### src/rtl/fifo_reader.sv
// Burst reader: pulls burst_len words from a FIFO read port with one-cycle
// read latency and presents them on a valid/ready stream through a 2-entry skid buffer.
module fifo_reader #(
   parameter int DATA_WIDTH = 8,
   parameter int LEN_WIDTH  = 8
) (
   input  logic                  rd_clk,
   input  logic                  rd_rst,
   input  logic                  start,
   input  logic [LEN_WIDTH-1:0]  burst_len,
   output logic                  busy,
   output logic                  done,
   output logic                  fifo_rd_en,
   input  logic [DATA_WIDTH-1:0] fifo_rd_data,
   input  logic                  fifo_empty,
   output logic                  m_valid,
   output logic [DATA_WIDTH-1:0] m_data,
   input  logic                  m_ready,
   output logic [LEN_WIDTH-1:0]  word_count
);

   localparam logic [1:0] S_IDLE  = 2'd0;
   localparam logic [1:0] S_RUN   = 2'd1;
   localparam logic [1:0] S_FLUSH = 2'd2;
   localparam logic [1:0] S_DONE  = 2'd3;

   logic [1:0]            state_q, state_d;
   logic [LEN_WIDTH-1:0]  remaining_q, remaining_d;
   logic [LEN_WIDTH-1:0]  len_q, len_d;
   logic [LEN_WIDTH-1:0]  count_q, count_d;
   logic [1:0]            occ_q, occ_d;
   logic                  inflight_q;
   logic                  wr_ptr_q, rd_ptr_q;
   logic [DATA_WIDTH-1:0] skid_q [2];

   logic       pop;
   logic       rd_en;
   logic [2:0] level;

   // Outputs are forced quiet while reset is held, even before the first reset edge.
   assign m_valid    = !rd_rst && (occ_q != 2'd0);
   assign pop        = m_valid && m_ready;
   assign level      = {1'b0, occ_q} + {2'b00, inflight_q} - {2'b00, pop};
   assign rd_en      = !rd_rst && (state_q == S_RUN) && !fifo_empty &&
                       (remaining_q != '0) && (level < 3'd2);
   assign fifo_rd_en = rd_en;
   assign busy       = !rd_rst && (state_q != S_IDLE);
   assign done       = !rd_rst && (state_q == S_DONE);
   assign m_data     = m_valid ? skid_q[rd_ptr_q] : '0;
   assign word_count = count_q;

   always_comb begin
      state_d     = state_q;
      remaining_d = remaining_q;
      len_d       = len_q;
      count_d     = count_q;
      occ_d       = occ_q + {1'b0, inflight_q} - {1'b0, pop};
      if (pop && (count_q != len_q))
         count_d = count_q + 1'b1;
      case (state_q)
         S_IDLE: begin
            if (start) begin
               len_d       = burst_len;
               remaining_d = burst_len;
               count_d     = '0;
               state_d     = (burst_len == '0) ? S_DONE : S_RUN;
            end
         end
         S_RUN: begin
            if (rd_en) begin
               remaining_d = remaining_q - 1'b1;
               if (remaining_q == LEN_WIDTH'(1))
                  state_d = S_FLUSH;
            end
         end
         S_FLUSH: begin
            // Last word leaving with nothing behind it in the buffer or the read pipe.
            if (pop && (occ_q == 2'd1) && !inflight_q)
               state_d = S_DONE;
         end
         default: state_d = S_IDLE;
      endcase
   end

   always_ff @(posedge rd_clk) begin
      if (rd_rst) begin
         state_q     <= S_IDLE;
         remaining_q <= '0;
         len_q       <= '0;
         count_q     <= '0;
         occ_q       <= 2'd0;
         inflight_q  <= 1'b0;
         wr_ptr_q    <= 1'b0;
         rd_ptr_q    <= 1'b0;
      end else begin
         state_q     <= state_d;
         remaining_q <= remaining_d;
         len_q       <= len_d;
         count_q     <= count_d;
         occ_q       <= occ_d;
         inflight_q  <= rd_en;
         if (inflight_q)
            wr_ptr_q <= ~wr_ptr_q;
         if (pop)
            rd_ptr_q <= ~rd_ptr_q;
      end
   end

   // Storage needs no reset: m_data is masked whenever the buffer is empty.
   always_ff @(posedge rd_clk) begin
      if (!rd_rst && inflight_q)
         skid_q[wr_ptr_q] <= fifo_rd_data;
   end

endmodule

### config.mk
export PLATFORM = asap7
export DESIGN_NAME = fifo_reader
export DESIGN_NICKNAME = d
export VERILOG_FILES = /design/src/rtl/fifo_reader.sv
export SDC_FILE = /design/constraint.sdc
export NUM_CORES = 1
export LEC_CHECK = 0
export BUFFER_PORTS_ARGS = -buffer_cell BUFx2_ASAP7_75t_R
export CORE_MARGIN = 1.2
export CORE_UTILIZATION = 58
export CORNER = TC
export DETAILED_ROUTE_END_ITERATION = 8
export GPL_TIMING_DRIVEN = 0
export PLACE_DENSITY = 0.88
export RECOVER_POWER = 50
export SLEW_MARGIN = 0
export SYNTH_ARGS = -nofsm -noshare
export SYNTH_HDL_FRONTEND = slang
export SYNTH_SLANG_ARGS = --single-unit
### constraint.sdc
# times in ps, capacitances in fF
create_clock -name rd_clk -period 400 [get_ports rd_clk]
set_clock_uncertainty 15 [all_clocks]
set_input_delay 80 -clock rd_clk [delete_from_list [all_inputs] [get_ports rd_clk]]
set_output_delay 80 -clock rd_clk [all_outputs]
set_load 10 [all_outputs]
==> results of run 1 <==
[registers in the layout (all words and copies together) (netlist names), named ones only]
register and cells:
skid_q 16, len_q 8, remaining_q 8, word_count 8, occ_q 2, state_q 2
inflight_q 1, rd_ptr_q 1, wr_ptr_q 1
[synth_stat cells, types with 4 or more instances]
| cell type | count | share of area (%) |
|---|---|---|
| XNOR2x2 | 14 | 6.1 |
| OR4x1 | 4 | 1.1 |
| DFFHQNx1 | 48 | 38 |
| NAND2x1 | 27 | 6.4 |
| AO21x1 | 21 | 5.0 |
| NOR2x1 | 18 | 4.3 |
| BUFx2 | 11 | 2.2 |
| OR3x1 | 11 | 2.6 |
| OA211x2 | 21 | 6.6 |
| AND2x2 | 15 | 3.5 |
| AND3x1 | 14 | 3.3 |
| OA21x2 | 17 | 4.7 |
| OAI21x1 | 4 | 1.3 |
| INVx1 | 30 | 3.5 |
| AND4x1 | 4 | 1.1 |
| AO32x1 | 4 | 1.3 |
[layout make-up]
cell class	count	area share (%)
Buffer	16	3.497
Clock buffer	7	1.580
Clock inverter	1	0.2690
Inverter	30	3.060
Multi-Input combinational cell	194	46.67
Sequential cell	48	32.28
Tap cell	58	3.900
Timing Repair Buffer	48	8.742
[kinds of logic (layout without fill, tap and decap cells)]
family          Yosys count  count (layout)  synth area share [%]
flops                    48              48                 37.78
simple gates            101             101                 24.87
xor+xnor                 17              17                 7.438
compound gates           76              76                 22.16
buf+inv                  46             102                 7.753
[power groups by stage]
| stage | logic, uW | clock network [uW] | registers [uW] |
|---|---|---|---|
| CTS | 101 | 77.8 | 187 |
| global route | 108 | 81.1 | 189 |
| floorplan | 85.7 | 0 | 193 |
| detailed placement | 98.0 | 0 | 195 |
| global placement | 97.1 | 0 | 194 |
| finish | 104 | 77.6 | 187 |
[per-stage QoR]
| stage | setup TNS [ps] | instances | worst slack (ps) | instance area, um^2 |
|---|---|---|---|---|
| final | 0 | 402 | 6.624 | 43.36 |
| after global routing | -0.03814 | 402 | -0.03814 | 43.36 |
| after CTS | 0 | 398 | 0.9059 | 42.94 |
| after detailed placement | 0 | 386 | 20.07 | 41.66 |
| after global placement | 0 | 386 | 20.11 | 41.66 |
| after floorplan | 0 | 288 | 45.98 | 37.05 |
[worst register-to-register path: stages, from the launching register on]
cell      delay (ps)
DFFHQNx1          78
NOR2x1            19
OA211x2           37
AO21x2            33
OA21x2            34
BUFx12f           21
BUFx3             26
OR3x1             35
OA211x2           35
[per-layer routing]
metal  up-vias  wire length, um  share of wire (%)
M1        1085                -                  -
M2        1436              260                 39
M3         149              317                 47
M4          28               61                9.1
M5           0               28                4.2
M6           0                0                  0
M7           -                0                  0
[what timing repair did]
item,in CTS,in global routing
hold endpoints to repair,0,0
setup endpoints to repair,1,1
pin swaps,1,2
setup buffers,4,4
gates resized for setup,4,2
[worst min path at each step]
stage	endpoint	slack, ps	depth (start not counted)
3_5_place_dp	skid_q[1][3]	50	2
2_1_floorplan	skid_q[1][0]	49	2
3_3_place_gp	skid_q[1][5]	50	2
4_1_cts	skid_q[0][3]	20	2
5_1_grt	skid_q[0][2]	18	2
6_report	skid_q[0][3]	20	2
[placed cells by master (no fill, tap or decap), drive strengths merged]
master,instances
NOR2,18
INV,31
AO221,1
OA31,1
AND5,2
AO21,22
AND4,5
OAI21,4
DFFHQN,48
OAI22,3
XOR2,1
AOI21,3
OR3,11
OR2,3
OA21,17
NAND2,27
AND2,15
OA211,21
NOR3,2
BUF,71
OR4,4
AO32,4
XNOR2,16
AND3,14
==> metrics.md, run 1 <==
| Metric | Value |
|---|---|
| Worst reg2reg endpoint | `remaining_q[5]` |
| Synthesized Nets | `309` |
| Ratio of cells with drive above 1 in the final layout | `42.73%` |
| Nets@finish | `364` |
| Final period util | `98.34%` |
| Post-route minimum period | `393.4 ps` |
| Layout Area Growth over Synthesis | `17.04%` |
| H-tree levels | `2` |
| CP Max Fanout | `5` |
| Vias in the first global route | `2495` |
| Diode count | `0` |
| Via density | `6.711` |
| Max-slew violation count | `0` |
| Port-buffer cells | `40` |
| CP cell instances | `NOR2x1, OA211x2, AO21x2, OA21x2, BUFx12f, BUFx12f` |
| CTS tree | `built` |
| Core Area | `62.15 um^2` |
| Worst setup path startpoint | `occ_q[1]` |
| Sequential-to-total area share from yosys stat | `37.78%` |
| Multi-input logic area | `20.24 um^2` |
| First-pass GRT wire length | `1.084 mm` |
| LEAKAGE | `0.04032 uW` |
| Register area | `14.00 um^2` |
| Rows | `29` |
| Clock share of power | `21.1%` |
| CTS Buf Count | `5` |
| Comb pwr share | `28.1%` |
| Sequential power share | `50.8%` |
| M3 Use GR | `14.55%` |
| Maximum clock rate | `2542 MHz` |
| Hold crit path type | `primary input to flip-flop` |
| Hold slack | `20.27 ps` |
| Gr busiest metal | `M2` |
| Status | `complete, no violations` |
| Post-layout util | `69.76%` |
| Setup crit end | `fifo_rd_en` |
| CP max-delay cell | `DFFHQNx1` |
| YS warnings | `1` |
| # DRC | `0` |
| Largest net degree at the start of global routing | `16` |
| Crit-path leading delay family | `compound AO/OA/AOI/OAI gates` |
| Iteration-0 DRC Markers | `61` |
| Unique cell type count in the Yosys netlist | `32` |
| Post-detail-place hpwl | `492.6 um` |
| Initial Utilization | `59.61%` |
| Max Buffers Root-to-Sink | `2` |
| Post-DR wirelength/cell | `1.662 um` |
| R2R cell count | `8` |
| Critical Path Sink Type | `primary output` |
| R2r setup slk | `69 ps` |
| Sw Ratio | `30.13%` |
| CTS Root Cell | `BUFx2` |
| GP Congestion | `0.5499` |
| ANT nets after route | `0` |
| Skew-Pair Late Insertion Delay | `58 ps` |
| Gr usage total | `7.535%` |
| Slowest Stage Delay on Critical Path | `78 ps` |
| Max capacitance violation total | `0` |
| M2 usage | `16.99%` |
| Switching pwr | `111.0 uW` |
| Worst r2r src | `occ_q[1]` |
| Power, Total | `368.6 uW` |
| CTS Hold Buffers Added | `0` |
| Setup violators final | `0` |
| Mapped cell area | `37.05 um^2` |
| Die area | `108.0 um^2` |
| Levels on crit path | `6` |
| Clock sink count | `48` |
| Final Hold Vio Count | `0` |
| IO Count | `41` |
| Critical path class | `flip-flop to primary output` |
| Syn avg cell area | `0.1286 um^2` |
| Die Wd | `10.39 um` |
| CP bufs+invs | `2` |
| Mapped Cells | `288` |
| Via count | `2698` |
| Clock transition at path regs | `47 ps` |
| Post-synth ARST share | `0%` |
| Chip height | `10.39 um` |
| Fillers | `320` |
| P per Cell Area | `8500 nW/um^2` |
| Crit path top cell by count | `BUFx12f` |
| Synth Register Bits | `48` |
| Total gr overflow | `0` |
| DR pass1 iterations | `4` |
| P_int | `257.5 uW` |
| Req. time, crit path | `305 ps` |
| Critical Path AT | `298 ps` |
| HP Start | `fifo_rd_data[3]` |
| M4 Use GR | `2.279%` |
| Peak supply drop | `1940 uV` |
| Worst Setup Start Kind | `flip-flop` |
| Slew Limit Headroom | `79.93%` |
| Least-Margin Pin Slew | `64.23 ps` |
| Main synth FF type | `DFFHQNx1` |
| Routed WL | `668 um` |
(Power assumes the default switching activity.)
==> run 2: changes to the inputs <==
CORE_UTILIZATION = 42   (was 58)
GPL_TIMING_DRIVEN = unset   (was 0)
PLACE_DENSITY = 0.69   (was 0.88)
==> run 2 against run 1 <==
  * Worst setup slack improved by 7.4 ps
  * Combinational power decreased by 7%
  * Critical path type unchanged
  * Largest power group unchanged
  * Cell area decreased by 2.4%
  * Critical endpoint unchanged
==> metrics.md, run 2 (synthesis gave the netlist of run 1 again) <==
| Metric | Value |
|---|---|
| Final Non-Filler Cells | `399 (-0.75%)` |
| P per Cell Area | `8895 nW/um^2 (+4.7%)` |
| Max-slew violation count | `0 (unchanged)` |
| Setup violators final | `0 (unchanged)` |
| First-pass GRT wire length | `1.082 mm (-0.18%)` |
| Worst Setup Start Kind | `flip-flop` |
| Core Area | `85.76 um^2 (+38%)` |
| Clock sink count | `48 (unchanged)` |
| Rows | `34 (+17%)` |
| Die Wd | `11.79 um (+13%)` |
| Reg with most FFs | `skid_q` |
| Gr usage total | `5.938% (-1.6 points)` |
| LEAKAGE | `0.03736 uW (-7.4%)` |
| Max Buffers Root-to-Sink | `2 (unchanged)` |
| CP Max Fanout | `6 (+1)` |
| Final period util | `96.50% (-1.8 points)` |
| Req. time, crit path | `305 ps (about the same)` |
| Slew Limit Headroom | `55.09% (-25 points)` |
| Post-route minimum period | `386.0 ps (-7.369 ps)` |
| Largest register FFs | `16 (unchanged)` |
| Maximum clock rate | `2591 MHz (+1.9%)` |
| DR pass1 iterations | `2 (-2)` |
| Die area | `139.0 um^2 (+29%)` |
| Via density | `6.356 (-5.3%)` |
| Final setup TNS | `0 ps (unchanged)` |
| IO Count | `41 (unchanged)` |
| Peak supply drop | `2281 uV (+18%)` |
| Hold crit path type | `primary input to flip-flop` |
| Layout Area Growth over Synthesis | `14.21%` |
| CTS tree | `built` |
| GP Congestion | `0.5297 (-3.7%)` |
| RSZ-0062 raised after global routing | `no` |
| Critical path class | `flip-flop to primary output` |
| Max capacitance violation total | `0 (unchanged)` |
| Most frequent cells in the layout | `BUFx2, DFFHQNx1, INVx1` |
| Critical Path AT | `291 ps (-7 ps)` |
| Critical Path Sink Type | `primary output` |
| R2R cell count | `6 (-2)` |
| Dpl cells | `388 (+0.52%)` |
| Post-detail-place hpwl | `482.2 um (-2.1%)` |
| Via count | `2536 (-6.0%)` |
| Total gr overflow | `0 (unchanged)` |
| Iteration-0 DRC Markers | `60 (-1.6%)` |
| CTS Root Cell | `BUFx2` |
| CTS Hold Buffers Added | `0 (unchanged)` |
| Initial Utilization | `43.20% (-16 points)` |
| # DRC | `0 (unchanged)` |
| Routed WL | `652 um (-2.4%)` |
| Chip height | `11.79 um (+13%)` |
| Least-Margin Pin Slew | `143.7 ps (+79.48 ps)` |
| Status | `complete, no violations` |
| Port-buffer cells | `40 (unchanged)` |
| Skew-Pair Late Insertion Delay | `59 ps (about the same)` |
| Clock transition at path regs | `50 ps (+2 ps)` |
| Vias in the first global route | `2403 (-3.7%)` |
| CTS Buf Count | `5 (unchanged)` |
| Largest net degree at the start of global routing | `17 (+1)` |
| Final Hold Vio Count | `0 (unchanged)` |
| Post-DR wirelength/cell | `1.634 um (-1.7%)` |
| ANT nets after route | `0 (unchanged)` |
| Ratio of cells with drive above 1 in the final layout | `40.48% (-2.2 points)` |
| Nets@finish | `351 (-3.6%)` |
| H-tree levels | `2 (unchanged)` |
| Diode count | `0 (unchanged)` |
| Hold Path Cell Cnt | `2 (unchanged)` |
| Most common cell after layout, fill and taps aside | `BUFx2` |
==> run 2: where the power goes <==
| group | switching (uW) | internal (uW) |
|---|---|---|
| clock network | 50.8 | 40.5 |
| registers | 17.0 | 171 |
| logic | 43.8 | 53.0 |
| total | 112 | 265 |
==> run 2: final timing paths <==
| check | start | to | slack, ps |
|---|---|---|---|
| hold reg to reg | skid_q[1][2] | skid_q[1][2] | 49 |
| setup reg to reg | occ_q[1] | word_count[5] | 80 |
| hold / removal | fifo_rd_data[3] | skid_q[0][3] | 20 |
| setup / recovery | remaining_q[1] | fifo_rd_en | 14 |
==> run 2: layer usage <==
metal	share of wire [%]	track usage [%]	wire, um	vias to the layer above
M7	0	0	0	-
M2	42	13.56	271	1338
M4	9.2	2.431	60	19
M1	-	-	-	1059
M6	0	0	0	0
M5	2.5	1.315	16	0
M3	46	11.63	303	120
==> run 2: area by class of cell <==
class,instances,area [um^2]
fillers,464,43.45
multi-input cells,194,20.16
flip-flops and latches,48,14.01
repair buffers,51,3.835
well taps,68,1.983
inverters,30,1.327
clock buffers,6,0.8019
clock inverters,2,0.1895
==> run 2: what timing repair did <==
item,CTS,global route
setup buffers,1,2
endpoints found under the hold margin,0,0
endpoints found under the setup margin,1,1
resized for setup,0,2
==> run 2: critical path, stage by stage, from the launching register on <==
cell      delay (ps)
DFFHQNx2          79
AND4x2            34
NAND2x1           16
AND4x1            38
OA21x2            26
BUFx2             37
==> run 2: through the flow <==
stage	hold WS [ps]	utilization [%]	setup WS [ps]	power (uW)	instance area [um^2]
floorplan	49.30	-	45.98	278.8	37.05
global placement	50.54	47.91	55.44	289.9	41.09
detailed placement	50.40	47.91	51.05	290.3	41.09
CTS	18.05	49.17	5.534	377.5	42.17
global route	15.83	49.34	3.086	389.0	42.31
finish	19.65	49.34	13.99	376.4	42.31
